### src/rtl/ofm_wr_scheduler.sv
// rtl/ofm_wr_scheduler.sv - OFM write-back scheduler: splits an op into page-safe write-master transfers
module ofm_wr_scheduler #(
    parameter int BEAT_BYTES     = 64,
    parameter int MAX_XFER_BYTES = 4096,
    parameter int SIZE_W         = 32
) (
    input  logic              clk,
    input  logic              rst_n,
    input  logic              op_start,
    input  logic [63:0]       wmst_offset,
    input  logic [SIZE_W-1:0] ofm_size,
    input  logic              beat_fire,
    input  logic              wmst_done,
    output logic              wmst_req,
    output logic [63:0]       wmst_addr,
    output logic [63:0]       wmst_xfer_size,
    output logic              busy,
    output logic              op_done,
    output logic              beat_err
);

    localparam int BEAT_SHIFT = $clog2(BEAT_BYTES);

    typedef enum logic [2:0] {
        S_IDLE,
        S_CALC,
        S_REQ,
        S_WAIT,
        S_DONE
    } state_t;

    state_t state_q;
    state_t state_d;

    logic [63:0]       cur_addr;
    logic [SIZE_W-1:0] remain;
    logic [SIZE_W-1:0] beat_cnt;
    logic [SIZE_W-1:0] beat_cnt_next;
    logic [12:0]       page_room;
    logic [63:0]       chunk;
    logic [63:0]       remain_ext;
    logic [63:0]       beat_cnt_ext;
    logic [63:0]       exp_beats;

    // Chunk size: bounded by bytes left, the transfer cap and the room left in the current 4 KB page
    always_comb begin
        page_room  = 13'd4096 - {1'b0, cur_addr[11:0]};
        remain_ext = {{(64-SIZE_W){1'b0}}, remain};
        chunk      = remain_ext;
        if (64'(MAX_XFER_BYTES) < chunk) begin
            chunk = 64'(MAX_XFER_BYTES);
        end
        if ({51'd0, page_room} < chunk) begin
            chunk = {51'd0, page_room};
        end
    end

    // Saturating beat count including the current cycle's handshake, and the beats the chunk should carry
    always_comb begin
        beat_cnt_next = beat_cnt;
        if (beat_fire && (beat_cnt != {SIZE_W{1'b1}})) begin
            beat_cnt_next = beat_cnt + 1'b1;
        end
        beat_cnt_ext = {{(64-SIZE_W){1'b0}}, beat_cnt_next};
        exp_beats    = wmst_xfer_size >> BEAT_SHIFT;
    end

    // State register
    always_ff @(posedge clk or negedge rst_n) begin
        if (!rst_n) begin
            state_q <= S_IDLE;
        end else begin
            state_q <= state_d;
        end
    end

    // Next-state and per-state strobes
    always_comb begin
        state_d  = state_q;
        wmst_req = 1'b0;
        busy     = 1'b1;
        op_done  = 1'b0;
        case (state_q)
            S_IDLE: begin
                busy = 1'b0;
                if (op_start) begin
                    state_d = (ofm_size == '0) ? S_DONE : S_CALC;
                end
            end
            S_CALC: begin
                state_d = S_REQ;
            end
            S_REQ: begin
                wmst_req = 1'b1;
                state_d  = S_WAIT;
            end
            S_WAIT: begin
                if (wmst_done) begin
                    state_d = (remain == '0) ? S_DONE : S_CALC;
                end
            end
            S_DONE: begin
                op_done = 1'b1;
                state_d = S_IDLE;
            end
            default: begin
                state_d = S_IDLE;
            end
        endcase
    end

    // Op bookkeeping: address/remaining bytes, registered chunk descriptor, beat accounting
    always_ff @(posedge clk or negedge rst_n) begin
        if (!rst_n) begin
            cur_addr       <= '0;
            remain         <= '0;
            wmst_addr      <= '0;
            wmst_xfer_size <= '0;
            beat_cnt       <= '0;
            beat_err       <= 1'b0;
        end else begin
            case (state_q)
                S_IDLE: begin
                    if (op_start) begin
                        cur_addr <= wmst_offset;
                        remain   <= ofm_size;
                        beat_err <= 1'b0;
                    end
                end
                S_CALC: begin
                    wmst_addr      <= cur_addr;
                    wmst_xfer_size <= chunk;
                    beat_cnt       <= '0;
                end
                S_REQ: begin
                    cur_addr <= cur_addr + wmst_xfer_size;
                    remain   <= remain - wmst_xfer_size[SIZE_W-1:0];
                    beat_cnt <= beat_cnt_next;
                end
                S_WAIT: begin
                    beat_cnt <= beat_cnt_next;
                    if (wmst_done && (beat_cnt_ext != exp_beats)) begin
                        beat_err <= 1'b1;
                    end
                end
                default: begin
                end
            endcase
        end
    end

endmodule

### config.mk
export PLATFORM = asap7
export DESIGN_NAME = ofm_wr_scheduler
export DESIGN_NICKNAME = d
export VERILOG_FILES = /design/src/rtl/ofm_wr_scheduler.sv
export SDC_FILE = /design/constraint.sdc
export NUM_CORES = 1
export LEC_CHECK = 0
export BUFFER_PORTS_ARGS = -buffer_cell BUFx4_ASAP7_75t_R
export CAP_MARGIN = 30
export CORE_MARGIN = 1.2
export CORE_UTILIZATION = 40
export CORNER = TC
export DETAILED_ROUTE_END_ITERATION = 8
export PLACE_DENSITY_LB_ADDON = 0.12
export SYNTH_ARGS = -nofsm -noshare
export SYNTH_HDL_FRONTEND = slang
export SYNTH_SLANG_ARGS = --single-unit
### constraint.sdc
# times in ps, capacitances in fF
create_clock -name clk -period 610 [get_ports clk]
set_input_delay 30.5 -clock clk [delete_from_list [all_inputs] [get_ports clk]]
set_output_delay 30.5 -clock clk [all_outputs]
set_load 0.5 [all_outputs]
### asap7_excerpts/config.mk
# Some lines of asap7/config.mk
# A value set with ?= is a default, which the design's own settings replace.
export DONT_USE_CELLS          = *x1p*_ASAP7* *xp*_ASAP7*
export DONT_USE_CELLS          += SDF* ICG*
export PLACE_DENSITY ?= 0.60
export MIN_ROUTING_LAYER       ?= M2
export MIN_CLK_ROUTING_LAYER   ?= M4
export MAX_ROUTING_LAYER       ?= M7
### asap7_excerpts/tech.lef
# Some lines of asap7/lef/asap7_tech_1x_201209.lef
LAYER M1
  TYPE ROUTING ;
  DIRECTION VERTICAL ;
  PITCH 0.036 ;
  WIDTH 0.018 ;
END M1
LAYER M2
  TYPE ROUTING ;
  DIRECTION HORIZONTAL ;
  WIDTH 0.018 ;
  PITCH 0.045 0.036 ;
END M2
LAYER M3
  TYPE ROUTING ;
  DIRECTION VERTICAL ;
  PITCH 0.036 ;
  WIDTH 0.018 ;
END M3
LAYER M4
  TYPE ROUTING ;
  DIRECTION HORIZONTAL ;
  PITCH 0.048 ;
  WIDTH 0.024 ;
END M4
LAYER M5
  TYPE ROUTING ;
  DIRECTION VERTICAL ;
  PITCH 0.048 ;
  WIDTH 0.024 ;
END M5
LAYER M6
  TYPE ROUTING ;
  DIRECTION HORIZONTAL ;
  PITCH 0.064 ;
  WIDTH 0.032 ;
END M6
LAYER M7
  TYPE ROUTING ;
  DIRECTION VERTICAL ;
  PITCH 0.064 ;
  WIDTH 0.032 ;
  TYPE ROUTING ;
  DIRECTION VERTICAL ;
END M7
# Some lines of asap7/lef/asap7sc7p5t_28_R_1x_220121a.lef
SITE asap7sc7p5t
  CLASS CORE ;
  SIZE 0.054 BY 0.270 ;
END asap7sc7p5t
### asap7_excerpts/setRC.tcl
# Some lines of asap7/setRC.tcl
# Resistance in kohm and capacitance in fF, per um of wire. Final timing uses extracted values instead.
set_layer_rc -layer M2 -resistance 4.62311E-02 -capacitance 1.84542E-01
set_layer_rc -layer M3 -resistance 3.63251E-02 -capacitance 1.53955E-01
set_layer_rc -layer M4 -resistance 2.03083E-02 -capacitance 1.89434E-01
set_layer_rc -layer M5 -resistance 1.93005E-02 -capacitance 1.71593E-01
set_layer_rc -layer M6 -resistance 1.18619E-02 -capacitance 1.76146E-01
set_layer_rc -layer M7 -resistance 1.25311E-02 -capacitance 1.47030E-01
set_wire_rc -signal -resistance 3.23151E-02 -capacitance 1.73323E-01
set_wire_rc -clock -resistance 5.13971E-02 -capacitance 1.44549E-01
### asap7_excerpts/cells.lib
/* Parts of the Liberty data used for synthesis and timing (excerpt, values as in the source).
   Cells: for some kinds of gate, the type with the most total area after synthesis (run 1). Some
   cells of the worst setup path after layout (run 1) are included. Delay tables are given for some
   arcs of that path. Of an arc's conditions, only those that set its delay on the path are kept.
   The other tables are samples, cut to their first index points. All files have the units and
   conditions of the first. Everything else is left out. */
/* asap7/lib/NLDM/asap7sc7p5t_INVBUF_RVT_TT_nldm_220122.lib.gz */
library (asap7sc7p5t_INVBUF_RVT_TT_nldm_211120) {
  delay_model : table_lookup;
  capacitive_load_unit (1,ff);
  leakage_power_unit : "1pW";
  time_unit : "1ps";
  voltage_unit : "1V";
  nom_temperature : 25;
  nom_voltage : 0.7;
  operating_conditions (PVT_0P7V_25C) {
    process : 1;
    temperature : 25;
    voltage : 0.7;
  }
  cell (BUFx2_ASAP7_75t_R) {
    area : 0.0729;
    leakage_power () {
      value : 136.426;
    }
    pin (Y) {
      direction : output;
      function : "A";
    }
    pin (A) {
      direction : input;
      capacitance : 0.534279;
      rise_capacitance : 0.534279;
      fall_capacitance : 0.53423;
    }
  }
}
/* asap7/lib/NLDM/asap7sc7p5t_OA_RVT_TT_nldm_211120.lib.gz */
library (asap7sc7p5t_OA_RVT_TT_nldm_211120) {
  cell (OA21x2_ASAP7_75t_R) {
    area : 0.10206;
    leakage_power () {
      value : 177.822;
    }
    pin (Y) {
      direction : output;
      function : "(A1 * B) + (A2 * B)";
    }
    pin (A1) {
      direction : input;
      capacitance : 0.554684;
      rise_capacitance : 0.547145;
      fall_capacitance : 0.554684;
    }
    pin (A2) {
      direction : input;
      capacitance : 0.584891;
      rise_capacitance : 0.583924;
      fall_capacitance : 0.584891;
    }
    pin (B) {
      direction : input;
      capacitance : 0.572654;
      rise_capacitance : 0.572654;
      fall_capacitance : 0.565111;
    }
  }
}
/* asap7/lib/NLDM/asap7sc7p5t_SEQ_RVT_TT_nldm_220123.lib */
library (asap7sc7p5t_SEQ_RVT_TT_nldm_220123) {
  power_lut_template (passive_power_template_7x1) {
    variable_1 : input_transition_time;
  }
  cell (DFFASRHQNx1_ASAP7_75t_R) {
    area : 0.37908;
    leakage_power () {
      value : 288.555;
    }
    pin (QN) {
      direction : output;
      function : "IQN";
    }
    pin (CLK) {
      direction : input;
      capacitance : 0.462899;
      rise_capacitance : 0.462899;
      fall_capacitance : 0.461096;
      internal_power () {
        when : "(!D * !RESETN * !SETN * !QN)";
        rise_power (passive_power_template_7x1) {
          index_1 ("5, 10");
          values ( \
            "0.267014, 0.264108" \
          );
        }
      }
    }
    pin (D) {
      direction : input;
      capacitance : 0.561679;
      rise_capacitance : 0.561679;
      fall_capacitance : 0.558755;
    }
    pin (RESETN) {
      direction : input;
      capacitance : 0.73979;
      rise_capacitance : 0.73979;
      fall_capacitance : 0.737324;
    }
    pin (SETN) {
      direction : input;
      capacitance : 1.07945;
      rise_capacitance : 1.07724;
      fall_capacitance : 1.07945;
    }
    ff (IQN,IQNN) {
      clear : "!SETN";
      clocked_on : "CLK";
      next_state : "!D";
      preset : "!RESETN";
    }
  }
}
/* asap7/lib/NLDM/asap7sc7p5t_SIMPLE_RVT_TT_nldm_211120.lib.gz */
library (asap7sc7p5t_SIMPLE_RVT_TT_nldm_211120) {
  lu_table_template (delay_template_7x7_x1) {
    variable_1 : input_net_transition;
    variable_2 : total_output_net_capacitance;
  }
  cell (MAJx2_ASAP7_75t_R) {
    area : 0.13122;
    pin (Y) {
      direction : output;
      function : "(A * B) + (A * C) + (B * C)";
      timing () {
        related_pin : "C";
        timing_sense : positive_unate;
        timing_type : combinational;
        when : "(!A * B)";
        cell_fall (delay_template_7x7_x1) {
          index_1 ("5, 10, 20, 40, 80, 160, 320");
          index_2 ("1.44, 2.88, 5.76, 11.52, 23.04, 46.08, 92.16");
          values ( \
            "27.1026, 30.654, 36.5086, 46.7065, 65.8418, 103.434, 178.365", \
            "28.7274, 32.2831, 38.1369, 48.3379, 67.4714, 105.066, 179.999", \
            "31.6061, 35.1627, 41.0159, 51.2183, 70.3566, 107.958, 182.889", \
            "36.8218, 40.3671, 46.2383, 56.4334, 75.5673, 113.171, 188.101", \
            "44.6411, 48.3506, 54.463, 64.8294, 84.0649, 121.66, 196.604", \
            "55.4399, 59.5234, 65.8787, 76.5576, 95.9765, 133.694, 208.677", \
            "70.453, 75.0153, 81.9651, 93.1067, 112.764, 150.518, 225.639" \
          );
        }
      }
    }
    pin (A) {
      direction : input;
      capacitance : 0.597618;
      rise_capacitance : 0.597254;
      fall_capacitance : 0.597618;
    }
    pin (B) {
      direction : input;
      capacitance : 1.12771;
      rise_capacitance : 1.11877;
      fall_capacitance : 1.12771;
    }
    pin (C) {
      direction : input;
      capacitance : 0.95901;
      rise_capacitance : 0.95901;
      fall_capacitance : 0.958178;
    }
  }
  cell (NAND2x1_ASAP7_75t_R) {
    area : 0.08748;
    leakage_power () {
      value : 91.2355;
    }
    pin (Y) {
      direction : output;
      function : "(!A) + (!B)";
    }
    pin (A) {
      direction : input;
      capacitance : 0.990183;
      rise_capacitance : 0.990183;
      fall_capacitance : 0.953971;
    }
    pin (B) {
      direction : input;
      capacitance : 0.990331;
      rise_capacitance : 0.988843;
      fall_capacitance : 0.990331;
    }
  }
  cell (NOR2x1_ASAP7_75t_R) {
    area : 0.08748;
    pin (Y) {
      direction : output;
      function : "(!A * !B)";
      timing () {
        related_pin : "B";
        timing_sense : negative_unate;
        timing_type : combinational;
        cell_rise (delay_template_7x7_x1) {
          index_1 ("5, 10, 20, 40, 80, 160, 320");
          index_2 ("0.72, 1.44, 2.88, 5.76, 11.52, 23.04, 46.08");
          values ( \
            "8.21993, 11.1629, 16.8677, 28.0452, 50.4656, 95.2178, 184.709", \
            "9.71345, 12.7294, 18.3724, 29.6078, 52.0548, 96.8005, 186.4", \
            "12.2779, 15.8252, 21.623, 32.8967, 55.2697, 99.886, 189.438", \
            "15.6756, 20.4139, 27.8606, 39.4473, 61.8779, 106.531, 195.971", \
            "19.9003, 26.358, 36.3008, 51.8688, 75.5422, 120.47, 208.914", \
            "25.2662, 33.8815, 47.4124, 68.0857, 99.8104, 147.629, 237.408", \
            "31.9081, 43.0836, 61.2083, 89.1961, 132.093, 195.567, 292.277" \
          );
        }
      }
    }
    pin (A) {
      direction : input;
      capacitance : 1.00136;
      rise_capacitance : 0.963743;
      fall_capacitance : 1.00136;
    }
    pin (B) {
      direction : input;
      capacitance : 1.01718;
      rise_capacitance : 1.01718;
      fall_capacitance : 1.01471;
    }
  }
  cell (OR3x1_ASAP7_75t_R) {
    area : 0.08748;
    leakage_power () {
      value : 98.7865;
    }
    pin (Y) {
      direction : output;
      function : "(A) + (B) + (C)";
    }
    pin (A) {
      direction : input;
      capacitance : 0.591509;
      rise_capacitance : 0.591509;
      fall_capacitance : 0.589412;
    }
    pin (B) {
      direction : input;
      capacitance : 0.553062;
      rise_capacitance : 0.541743;
      fall_capacitance : 0.553062;
    }
    pin (C) {
      direction : input;
      capacitance : 0.553348;
      rise_capacitance : 0.540973;
      fall_capacitance : 0.553348;
    }
  }
  cell (OR5x1_ASAP7_75t_R) {
    area : 0.11664;
    pin (Y) {
      direction : output;
      function : "(A) + (B) + (C) + (D) + (E)";
      timing () {
        related_pin : "E";
        timing_sense : positive_unate;
        timing_type : combinational;
        cell_fall (delay_template_7x7_x1) {
          index_1 ("5, 10, 20, 40, 80, 160, 320");
          index_2 ("0.72, 1.44, 2.88, 5.76, 11.52, 23.04, 46.08");
          values ( \
            "45.4282, 49.9858, 57.2298, 69.0952, 89.6148, 127.793, 202.651", \
            "46.5301, 51.051, 58.3369, 70.1981, 90.7104, 128.885, 203.747", \
            "48.4148, 52.9409, 60.2208, 72.0801, 92.6114, 130.787, 205.631", \
            "51.6454, 56.1852, 63.4548, 75.3126, 95.836, 134.026, 208.878", \
            "56.4926, 61.1164, 68.4875, 80.4544, 101.062, 139.182, 214.048", \
            "62.7173, 67.5539, 75.1443, 87.3886, 108.389, 146.953, 221.826", \
            "71.0968, 76.2651, 84.3625, 97.1768, 118.579, 157.382, 232.573" \
          );
        }
      }
    }
    pin (A) {
      direction : input;
      capacitance : 0.516661;
      rise_capacitance : 0.516661;
      fall_capacitance : 0.515297;
    }
    pin (B) {
      direction : input;
      capacitance : 0.469667;
      rise_capacitance : 0.458156;
      fall_capacitance : 0.469667;
    }
    pin (C) {
      direction : input;
      capacitance : 0.468006;
      rise_capacitance : 0.456165;
      fall_capacitance : 0.468006;
    }
    pin (D) {
      direction : input;
      capacitance : 0.468636;
      rise_capacitance : 0.457041;
      fall_capacitance : 0.468636;
    }
    pin (E) {
      direction : input;
      capacitance : 0.505944;
      rise_capacitance : 0.493509;
      fall_capacitance : 0.505944;
    }
  }
}
Yosys cells after proc, flatten, opt, wreduce, memory -nomap -nowiden
Cells that the tools add are included.
{ "op_classes": {"n_mux": 19, "n_reduce_logical": 12, "n_addsub": 4, "eq_ne": 9, "magnitude_cmp": 2} }
{ "ops": {"columns": ["op", "count"], "rows": [
  ["two-way mux 32 bit", 4],
  ["case mux 32 bit (2 select lines)", 2],
  ["case mux 64 bit (2 select lines)", 1],
  ["adder 64 bit", 1],
  ["zero test 32 bit", 2],
  ["less-than comparator 13 x 64 -> 1 bit", 1],
  ["two-way mux 64 bit", 1],
  ["!= test 32 x 58 -> 1 bit", 1],
  ["adder 32 x 1 -> 32 bit (second input constant)", 1],
  ["less-than comparator 13 x 32 -> 1 bit (first input constant)", 1],
  ["!= test 32 bit (second input constant)", 1],
  ["subtractor 32 bit", 1],
  ["subtractor 13 x 12 -> 13 bit (first input constant)", 1],
  ["two-way mux 3 bit", 4],
  ["case mux 3 bit (4 select lines)", 1],
  ["== test 3 x 2 -> 1 bit (second input constant)", 2],
  ["!= test 2 bit (second input constant)", 3],
  ["nonzero test 2 bit", 3],
  ["two-way mux 1 bit", 5],
  ["AND reduction 2 bit", 2],
  ["== test 3 x 1 -> 1 bit (second input constant)", 1],
  ["== test 3 bit (second input constant)", 1],
  ["zero test 3 bit", 1],
  ["AND reduction 3 bit", 1],
  ["3 further kinds", 4]
]} }
{ "word_totals": {"ff_bits": 260, "inputBits": 101, "elab_cells": 53} }

Logic depth before layout (Yosys ltp)
Gate-level depths: netlist (run 1).
{ "depth": {"ltp_word": 7, "depth_mapped": 14, "depth_no_buf": 13} }

Least setup slack after synthesis (run 1)
Ideal clock, no wire load.
{ "synth_path": {"kind": "reg2reg", "startpoint": "register wmst_xfer_size[1]", "endpoint": "register cur_addr[50]", "period_less_slack_ps": 534.6, "n_path_buf": 1, "arrival_time_ps": 526.1, "path_stages_with_launch": 14, "required_ps": 601.5, "slack_ps": 75.4, "path_cell_list": "DFFASRHQNx1 -> INVx1 -> FAx1 -> MAJx2 -> MAJx2 -> OA211x2 -> OA21x2 -> OA21x2 -> OR3x2 -> OR4x1 -> OR5x1 -> BUFx6f -> OR4x1 -> OA211x2"} }
{ "synth_between": {"elab_chain_cells": 2} }
{ "synth_rtl": {"columns": ["item", "line_no", "text"], "rows": [
  ["start, declared", "16", "output logic [63:0] wmst_xfer_size,"],
  ["start signal, assigned", "132", "wmst_xfer_size <= chunk;"],
  ["adder 64 bit", "136", "cur_addr <= cur_addr + wmst_xfer_size;"],
  ["case mux 64 bit (2 select lines)", "122", "case (state_q)"],
  ["end signal, assigned", "125", "cur_addr <= wmst_offset;"],
  ["end signal, assigned", "136", null],
  ["end, declared", "35", "logic [63:0] cur_addr;"]
]} }
No other way between the ends.
A chain may end at the register's enable or synchronous reset.

Worst setup path after layout (run 1)
Ends and elaborated chain as after synthesis.

Use of the excerpt's cells after synthesis (run 1)
{ "synth_cell_usage": {"columns": ["lib_cell", "count", "total_area_um2"], "rows": [
  ["DFFASRHQNx1", 209, 79.228],
  ["OA21x2", 161, 16.432],
  ["BUFx2", 174, 12.685],
  ["NAND2x1", 122, 10.673],
  ["OR3x1", 113, 9.885],
  ["MAJx2", 22, 2.887],
  ["NOR2x1", 27, 2.362],
  ["OR5x1", 18, 2.100],
  ["types not in the excerpt (38)", 863, 86.838],
  ["total", 1709, 223.089]
]} }

Worst setup path after layout (run 1), arc by arc
Extracted parasitics: loads include the wires, and delays are computed at the effective capacitance, not at the whole load.
{ "layout_path_start": {"kind": "reg2reg", "launch_clk_at_ps": 82.0} }
{ "layout_path_arcs": {"columns": ["lib_cell", "pins", "edge_in_out", "input_wire_delay_ps", "input_transition_ps", "fanout", "load_cap_fF", "cell_delay_ps"], "rows": [
  ["DFFASRHQNx1", "CLK->QN", "rise->fall", 0.0, 16.1, 4, 3.84, 75.3],
  ["INVx1", "A->Y", "fall->rise", 0.4, 45.9, 5, 5.45, 40.6],
  ["FAx1", "A->CON", "rise->fall", 0.2, 56.8, 2, 2.89, 39.6],
  ["MAJx2", "C->Y", "fall->fall", 0.5, 53.2, 1, 1.19, 38.7],
  ["MAJx2", "C->Y", "fall->fall", 0.1, 12.6, 3, 2.24, 31.4],
  ["OA211x2", "A1->Y", "fall->fall", 0.2, 16.6, 2, 1.85, 35.5],
  ["OA21x2", "A1->Y", "fall->fall", 0.2, 17.0, 3, 3.38, 31.0],
  ["OA21x2", "A1->Y", "fall->fall", 0.9, 18.8, 5, 3.62, 32.0],
  ["OR3x2", "B->Y", "fall->fall", 0.6, 19.4, 7, 5.30, 47.1],
  ["OR4x1", "C->Y", "fall->fall", 0.9, 28.9, 2, 2.30, 48.6],
  ["OR5x1", "E->Y", "fall->fall", 0.6, 26.0, 3, 2.29, 58.1],
  ["BUFx3", "A->Y", "fall->fall", 0.2, 28.9, 5, 5.48, 30.2],
  ["NOR2x1", "B->Y", "fall->rise", 0.5, 17.8, 1, 0.64, 11.3],
  ["OA211x2", "A1->Y", "rise->rise", 0.1, 18.3, 1, 0.66, 27.7]
]} }
{ "layout_capture": {"arrival_time_ps": 634.7, "required_ps": 672.6, "slack_ps": 37.9} }

==> results of run 1 <==
[routing by layer]
metal / GRT usage, % / part of all wire [%]
M5: 2.32 / 3.5
M4: 1.50 / 7.1
M6: 0 / 0
M7: 0 / 0
M2: 24.6 / 39
M3: 21.5 / 50
[cell families (layout without fill, tap and decap cells)]
group                    count (synthesis)  count (layout)  synth area share [%]
AO/OA/AOI/OAI                          515             515                  26.6
XOR/XNOR                                74              74                  5.32
adder cells (fa/ha/maj)                 24              24                  1.48
buffers and inverters                  387             558                  10.3
flip-flops                             209             209                  35.5
other                                    2             260                0.0392
AND/OR/NAND/NOR                        498             498                  20.8
[power by group through the flow]
stage                     combinational, mW  clock [mW]  sequential, mW
after detailed placement               1.52           0           0.809
final                                  1.54       0.341           0.801
after CTS                              1.54       0.348           0.801
after global placement                 1.51           0           0.808
after floorplan                        1.36           0           0.713
after global routing                   1.61       0.361           0.815
[final timing paths]
check | startpoint | end | slack, ps | depth (start not counted)
setup / recovery | wmst_xfer_size[1] | cur_addr[50] | 38 | 13
hold / removal | wmst_done | state_q[1] | 3 | 4
setup reg to reg | wmst_xfer_size[1] | cur_addr[50] | 38 | 13
hold reg to reg | beat_cnt[23] | beat_cnt[23] | 60 | 1
max in group asynchronous | rst_n | cur_addr[11] | 526 | 4
min in group asynchronous | rst_n | wmst_addr[62] | 9 | 4
[worst max-delay path, stage by stage, from the launching register on]
cell	delay, ps
DFFASRHQNx1	75
INVx1	41
FAx1	40
MAJx2	39
MAJx2	31
OA211x2	36
OA21x2	31
OA21x2	32
OR3x2	47
OR4x1	49
OR5x1	58
BUFx3	30
NOR2x1	11
OA211x2	28
[timing repair]
item | CTS | global route
endpoints found under the hold margin | 169 | 0
hold buffers | 123 | 0
setup buffers | 0 | 0
[flip-flops by register name, indices dropped and copies added, names as in the netlist]
signal and count:
wmst_xfer_size 13, beat_err 1, remain 32, state_q 3, cur_addr 64, beat_cnt 32
wmst_addr 64
[through the flow]
stage	worst slack (ps)	cell area (sq um)	cells	power, mW	hold slack (ps)
final	37.9	262	2310	2.68	2.90
after global routing	26.8	262	2310	2.79	1.00
after CTS	42.9	262	2310	2.69	0.939
after detailed placement	47.8	247	2163	2.33	52.0
after global placement	52.3	247	2162	2.32	49.8
after floorplan	75.4	234	1967	2.07	9.34
[Yosys cell counts, types with 2 or more instances]
master and number:
BUFx6f 3, BUFx3 9, AND5x1 8, OA22x2 3, AND5x2 2, AND3x1 61
NAND2x1 122, BUFx2 174, OAI22x1 30, XOR2x2 15, AND2x2 32, OA211x2 17
AO32x1 41, DFFASRHQNx1 209, OAI21x1 70, AO22x1 14, NOR3x1 4, OR5x1 18
OR3x1 113, AOI21x1 12, XNOR2x2 59, AO221x1 5, AOI22x1 57, FAx1 2
OR2x2 34, AO31x2 2, NAND2x2 2, OA21x2 161, AO21x1 89, OA31x2 2
MAJx2 22, INVx1 195, BUFx4 2, NOR2x1 27, BUFx4f 2, AND4x1 24
OR4x1 49, AOI211x1 10
[final cells by class]
class	count	area [sq um]	share of cell area, %
flip-flops and latches	209	79.2	30.3
clock buffers	22	5.53	2.11
multi-input cells	1111	121	46.1
inverters	196	8.63	3.30
repair buffers	338	31.1	11.9
clock inverters	2	0.190	0.0724
tie cells	260	11.4	4.34
well taps	172	5.02	1.92
==> flow_metrics.env, run 1 <==
export IMPL_wire_per_inst_microns=2.57
export IMPL_cts_buffers=15
export IMPL_setup_viol=0
export IMPL_final_cell_mix="DFFASRHQNx1, TIEHIx1, INVx1"
export IMPL_hp_class="input pin to flop"
export IMPL_cts_htree_levels=1
export IMPL_power_density_nw_per_um2=10200
export IMPL_ir_worst_vdd_uv=3630
export IMPL_fp_dieH_microns=26.0
export IMPL_drive_gt1_share_pct=33.6
export IMPL_rows=86
export IMPL_fillers=2974
export IMPL_drc=0
export IMPL_io_pins=233
export IMPL_dpl_hpwl_mm=4.31
export IMPL_p_sw_mw=1.12
export IMPL_seq_area_frac_synth_pct=35.5
export IMPL_vias_per_cell=7.72
export IMPL_drt_pass1_iter_count=4
export IMPL_p_leak_nw=202
export IMPL_tns_ps=0
export IMPL_finalCritPeriodShare_pct=93.8
export IMPL_dr_wl_m4_microns=423
export IMPL_worstSkewPairLatency_ps=84
export IMPL_path_max_fanout=7
export IMPL_async_flop_share_pct=100
export IMPL_clock_path_buffers=3
export IMPL_fin_crit_ps=572
export IMPL_cp_required_ps=673
export IMPL_pwr_share_seq_pct=29.9
export IMPL_worstSetupPathType="flop to flop"
export IMPL_fp_dieArea_sq_um=677
export IMPL_grt_pass1_vias=16000
export IMPL_grt_max_degree=94
export IMPL_start_util_pct=40.8
export IMPL_routabilityCongestion=0.579
export IMPL_drv_cap=0
export IMPL_critPathArrivalTime_ps=635
export IMPL_antenna_left=0
export IMPL_wl_m3_mm=2.96
export IMPL_grt_pass1_wl_mm=8.97
export IMPL_tritoncts_num_sinks=209
export IMPL_final_util_pct=47.9
export IMPL_final_hold_violation_count=0
export IMPL_die_w_microns=26.0
export IMPL_max_freq_mhz=1750
export IMPL_cts_root_buffer="BUFx8"
export IMPL_grt_overflow=0
export IMPL_tightest_slew_ps=258
export IMPL_p_clk_share_pct=12.7
export IMPL_synth_seq_cells=209
export IMPL_outcome="finished clean"
export IMPL_fin_skew_ps=7.63
export IMPL_routed_wl_mm=5.94
export IMPL_synthToLayoutAreaGrowth_pct=17.4
export IMPL_synth_lib_cells_used_distinct=46
export IMPL_clk_pin_slew_ps=17
export IMPL_pwr_share_comb_pct=57.4
export IMPL_max_slew_margin_rel_pct=19.5
export IMPL_slew_viol_final=0
export IMPL_wl_m2_mm=2.34
export IMPL_worstSetupEndpointType="flop"
export IMPL_rsz0062_at_grt="no"
export IMPL_nets=2234
export IMPL_synth_top_cell_area_share_pct=35.5
export IMPL_grt_util_all_layers_pct=10.3
export IMPL_synth_area_sq_um=223
export IMPL_syn_avg_cell_area_sq_um=0.131
export IMPL_p_int_mw=1.56
export IMPL_synth_area_leader_cell="DFFASRHQNx1"
export IMPL_drt_initial_drc_count=333
export IMPL_critPathLaunchType="flop"
export IMPL_cts_tree="built"
export IMPL_synthCells=1709
export IMPL_port_buffers=181
export IMPL_ys_flop_type="DFFASRHQNx1"
export IMPL_sw_frac_of_total_pct=41.8
export IMPL_ys_warn_count=1
export IMPL_yosys_top_cells_area="DFFASRHQNx1, OA21x2, BUFx2"
export IMPL_core_area_sq_um=547
export IMPL_dr_total_vias=17800
export IMPL_antenna_cells=0
(Power assumes the default switching activity.)
==> run 2, diff against run 1 <==
==> constraint.sdc (replaced) <==
# times in ps, capacitances in fF
create_clock -name clk -period 740 [get_ports clk]
set_input_delay 37 -clock clk [delete_from_list [all_inputs] [get_ports clk]]
set_output_delay 37 -clock clk [all_outputs]
set_load 0.5 [all_outputs]
==> flow_metrics.env, run 2 (synthesized netlist as in run 1, its figures left out) <==
export IMPL_dr_total_vias=17700
export IMPL_clk_pin_slew_ps=17
export IMPL_final_hold_violation_count=0
export IMPL_path_max_fanout=11
export IMPL_vias_per_cell=7.82
export IMPL_cts_tree="built"
export IMPL_start_util_pct=40.8
export IMPL_min_path_cells=4
export IMPL_worstSetupPathType="flop to flop"
export IMPL_grt_pass1_vias=15800
export IMPL_fp_dieArea_sq_um=677
export IMPL_cp_required_ps=813
export IMPL_hp_class="input pin to flop"
export IMPL_r2r_end="cur_addr[50]"
export IMPL_critPathArrivalTime_ps=713
export IMPL_fin_crit_ps=640
export IMPL_tritoncts_num_sinks=209
export IMPL_rows=86
export IMPL_cts_root_buffer="BUFx8"
export IMPL_p_leak_nw=197
export IMPL_tns_ps=0
export IMPL_cts_htree_levels=1
export IMPL_wl_m2_mm=2.34
export IMPL_drt_pass1_iter_count=4
export IMPL_die_w_microns=26.0
export IMPL_routed_wl_mm=5.90
export IMPL_fin_skew_ps=8.41
export IMPL_timing_hold_worst_endpoint="remain[18]"
export IMPL_drc=0
export IMPL_clock_path_buffers=3
export IMPL_slew_viol_final=0
export IMPL_routabilityCongestion=0.578
export IMPL_hold_slack_ps=2.36
export IMPL_timing_rr_start="cur_addr[1]"
export IMPL_port_buffers=181
export IMPL_ir_worst_vdd_uv=2220
export IMPL_dpl_hpwl_mm=4.16
export IMPL_tightest_slew_ps=288
export IMPL_grt_util_all_layers_pct=10.1
export IMPL_wire_per_inst_microns=2.61
export IMPL_drv_cap=0
export IMPL_critPathLaunchType="flop"
export IMPL_finalCritPeriodShare_pct=86.5
export IMPL_wl_m3_mm=2.89
export IMPL_antenna_cells=0
export IMPL_drive_gt1_share_pct=32.0
export IMPL_reg_top3="cur_addr (64), wmst_addr (64)"
export IMPL_drt_initial_drc_count=420
export IMPL_grt_overflow=0
export IMPL_r2r_slack_ps=100
export IMPL_grt_max_degree=114
export IMPL_power_density_nw_per_um2=8490
export IMPL_rsz0062_at_grt="no"
export IMPL_r2r_cells=12
export IMPL_setup_viol=0
export IMPL_worstSetupEndpointType="flop"
export IMPL_fp_dieH_microns=26.0
export IMPL_outcome="finished clean"
export IMPL_max_slew_margin_rel_pct=9.86
export IMPL_dr_wl_m4_microns=444
export IMPL_final_cell_mix="DFFASRHQNx1, TIEHIx1, INVx1"
export IMPL_core_area_sq_um=547
export IMPL_cts_buffers=15
export IMPL_cts_resized=0
export IMPL_synthToLayoutAreaGrowth_pct=15.5
export IMPL_io_pins=233
export IMPL_hold_buffers=89
export IMPL_antenna_left=0
export IMPL_nets=2183
export IMPL_postCtsSetupBuffers=0
export IMPL_worstSkewPairLatency_ps=84
export IMPL_grt_pass1_wl_mm=8.84
export IMPL_pre_cts_slack_ps=111
export IMPL_max_freq_mhz=1560
export IMPL_worstHoldStart="ofm_size[18]"
export IMPL_fin_ws_ps=99.7
run 2: changes by cell type in the layout (fill, tap and decap cells not counted):
cell | previous run | this run
BUFx2 | 123 | 94
BUFx3 | 28 | 8
BUFx8 | 9 | 5
BUFx10 | 2 | 3
BUFx16f | 13 | 12
BUFx6f | 5 | 6
CKINVDCx10 | 0 | 1
INVx4 | 0 | 1
INVx6 | 1 | 0
run 2: how the worst max path moves through the flow:
stage	startpoint	end	slack (ps)
floorplan	wmst_xfer_size[1]	cur_addr[50]	205
global placement	cur_addr[1]	cur_addr[50]	119
detailed placement	cur_addr[1]	cur_addr[50]	111
CTS	cur_addr[1]	cur_addr[50]	106
global route	cur_addr[1]	cur_addr[50]	90
finish	cur_addr[1]	cur_addr[50]	100
run 2: layer usage:
layer  GRT usage (%)  vias up  part of all wire [%]
M7                 0        -                     0
M6                 0        0                     0
M5              2.42        0                   3.8
M4              1.94      168                   7.5
M3              20.7      944                    49
M2              24.1    10200                    40
M1                 -     6400                     -
run 2: power breakdown:
part	total [mW]	switching [mW]	internal, mW
registers	0.676	0.181	0.495
logic	1.24	0.611	0.624
clock network	0.275	0.128	0.147
run 2: area by class of cell:
class,count,area [sq um]
sequential,209,79.2
inverter,196,8.63
tie,260,11.4
clock inverter,3,0.510
timing repair buffer,287,27.0
tap,172,5.02
clock buffer,21,5.15
multi-input combinational,1111,121
fill,2978,289
run 2: critical path, stage by stage (launching register included):
cell,delay (ps)
DFFASRHQNx1,95
INVx1,36
FAx1,37
MAJx2,37
MAJx2,32
OA211x2,36
OA21x2,31
OA21x2,33
OR3x2,48
OR4x1,72
OR5x1,83
OR4x1,44
OA211x2,38
run 2: per-stage QoR:
step                utilization, %  power [mW]  instances  instance area, sq um
floorplan                        -        1.71       1967                   234
global placement              44.9        1.90       2144                   245
detailed placement            44.9        1.90       2144                   245
CTS                           47.1        2.19       2257                   257
global route                  47.1        2.27       2259                   258
finish                        47.1        2.19       2259                   258
==> run 3, diff against run 2 <==
==> constraint.sdc (replaced) <==
# times in ps, capacitances in fF
create_clock -name clk -period 540 [get_ports clk]
set_input_delay 27 -clock clk [delete_from_list [all_inputs] [get_ports clk]]
set_output_delay 27 -clock clk [all_outputs]
set_load 0.5 [all_outputs]
==> flow_metrics.env, run 3 (synthesized netlist as in run 1, its figures left out) <==
export IMPL_max_slew_margin_rel_pct=11.1
export IMPL_nets=2262
export IMPL_final_util_pct=48.3
export IMPL_hp_class="input pin to flop"
export IMPL_grt_pass1_wl_mm=9.03
export IMPL_fp_dieH_microns=26.0
export IMPL_reg_top3="cur_addr (64), wmst_addr (64)"
export IMPL_start_util_pct=40.8
export IMPL_fillers=2916
export IMPL_critPathArrivalTime_ps=596
export IMPL_sw_frac_of_total_pct=41.9
export IMPL_antenna_left=0
export IMPL_worstSetupPathType="flop to flop"
export IMPL_port_buffers=181
export IMPL_cts_htree_levels=1
export IMPL_grt_overflow=0
export IMPL_drt_initial_drc_count=406
export IMPL_p_clk_share_pct=12.3
export IMPL_grt_max_degree=94
export IMPL_worstSetupEndpointType="flop"
export IMPL_fin_skew_ps=8.38
export IMPL_tightest_slew_ps=285
export IMPL_clk_pin_slew_ps=21
export IMPL_vias_per_cell=7.70
export IMPL_die_w_microns=26.0
export IMPL_wire_per_inst_microns=2.57
export IMPL_dr_total_vias=18000
export IMPL_routabilityCongestion=0.568
export IMPL_cts_buffers=15
export IMPL_rsz0062_at_grt="no"
export IMPL_drt_pass1_iter_count=4
export IMPL_final_hold_violation_count=0
export IMPL_dpl_hpwl_mm=4.31
export IMPL_fp_dieArea_sq_um=677
export IMPL_pwr_share_comb_pct=58.4
export IMPL_pwr_share_seq_pct=29.2
export IMPL_cts_resized=0
export IMPL_crit_end="cur_addr[50]"
export IMPL_drc=0
export IMPL_path_max_fanout=5
export IMPL_grt_pass1_vias=16000
export IMPL_critPathLaunchType="flop"
export IMPL_grt_util_all_layers_pct=10.4
export IMPL_io_pins=233
export IMPL_power_density_nw_per_um2=11500
export IMPL_p_leak_nw=206
export IMPL_timing_rr_start="cur_addr[1]"
export IMPL_r2r_slack_ps=18
export IMPL_r2r_cells=12
export IMPL_core_area_sq_um=547
export IMPL_cts_tree="built"
export IMPL_finalCritPeriodShare_pct=96.7
export IMPL_final_cell_mix="DFFASRHQNx1, TIEHIx1, INVx1"
export IMPL_routed_wl_mm=6.01
export IMPL_clock_path_buffers=3
export IMPL_r2r_end="cur_addr[50]"
export IMPL_fin_crit_ps=522
export IMPL_tritoncts_num_sinks=209
export IMPL_cts_root_buffer="BUFx8"
export IMPL_p_sw_mw=1.27
export IMPL_worstSkewPairLatency_ps=85
export IMPL_drive_gt1_share_pct=34.5
export IMPL_cp_required_ps=614
export IMPL_rows=86
export IMPL_drv_cap=0
export IMPL_max_freq_mhz=1920
export IMPL_p_int_mw=1.77
export IMPL_ir_worst_vdd_uv=3300
export IMPL_worstSetupStartpoint="cur_addr[1]"
export IMPL_outcome="finished clean"
export IMPL_slew_viol_final=0
export IMPL_tns_ps=0
export IMPL_setup_viol=0
export IMPL_antenna_cells=0
export IMPL_synthToLayoutAreaGrowth_pct=18.3
-- run 3: cell count changes in the layout (fill, tap and decap cells not counted), sizes merged --
cell,before,now
BUF,308,386
INV,198,199
CKINVDC,1,0
-- run 3: worst min path at each step --
stage	start	endpoint	slack [ps]	cells after the start
6_report	wmst_offset[43]	cur_addr[43]	4	5
2_1_floorplan	rst_n	beat_cnt[0]	6	0
3_5_place_dp	rst_n	wmst_addr[48]	30	1
3_3_place_gp	rst_n	wmst_addr[48]	30	1
5_1_grt	op_start	state_q[0]	2	4
4_1_cts	ofm_size[8]	remain[8]	0.07	5
-- run 3: worst max-delay path: stages, from the launching register on --
cell         delay, ps
DFFASRHQNx1         61
INVx1               23
FAx1                34
MAJx2               37
MAJx2               32
OA211x2             36
OA21x2              30
OA21x2              32
OR3x2               38
OR4x1               48
OR5x1               61
OR4x1               41
OA211x2             38
-- run 3: repair_timing --
| action | CTS | global route |
|---|---|---|
| hold buffers | 129 | 0 |
| endpoints found under the hold margin | 140 | 0 |
| setup buffers | 0 | 2 |
| endpoints found under the setup margin | 0 | 1 |
-- run 3: area by class of cell --
type | count | area (sq um) | area share [%]
Clock buffer | 20 | 5.15 | 1.95
Sequential cell | 209 | 79.2 | 30.0
Tie cell | 260 | 11.4 | 4.31
Timing Repair Buffer | 366 | 33.4 | 12.7
Tap cell | 172 | 5.02 | 1.90
Inverter | 196 | 8.63 | 3.27
Multi-Input combinational cell | 1111 | 121 | 45.8
Clock inverter | 3 | 0.277 | 0.105
-- run 3: layer usage --
layer | routed length, microns | global-route usage [%]
M2 | 2380 | 24.9
M6 | 0 | 0
M7 | 0 | 0
M3 | 2980 | 21.5
M4 | 448 | 1.67
M5 | 209 | 2.27
-- run 3: stage by stage --
stage	total power, mW	setup slack, ps	hold slack (ps)	instance area [sq um]	std cells
after floorplan	2.34	5.42	5.84	234	1967
after global placement	2.64	21.3	29.5	249	2183
after detailed placement	2.65	15.1	29.9	249	2183
after CTS	3.04	8.94	0.0718	264	2335
after global routing	3.15	5.80	2.27	264	2337
final	3.04	17.9	3.54	264	2337
-- run 3: power groups by stage --
stage | registers, mW | clock network [mW] | logic, mW
after detailed placement | 0.897 | 0 | 1.75
after global routing | 0.902 | 0.395 | 1.86
after global placement | 0.896 | 0 | 1.74
after floorplan | 0.805 | 0 | 1.53
after CTS | 0.887 | 0.381 | 1.77
final | 0.888 | 0.375 | 1.78
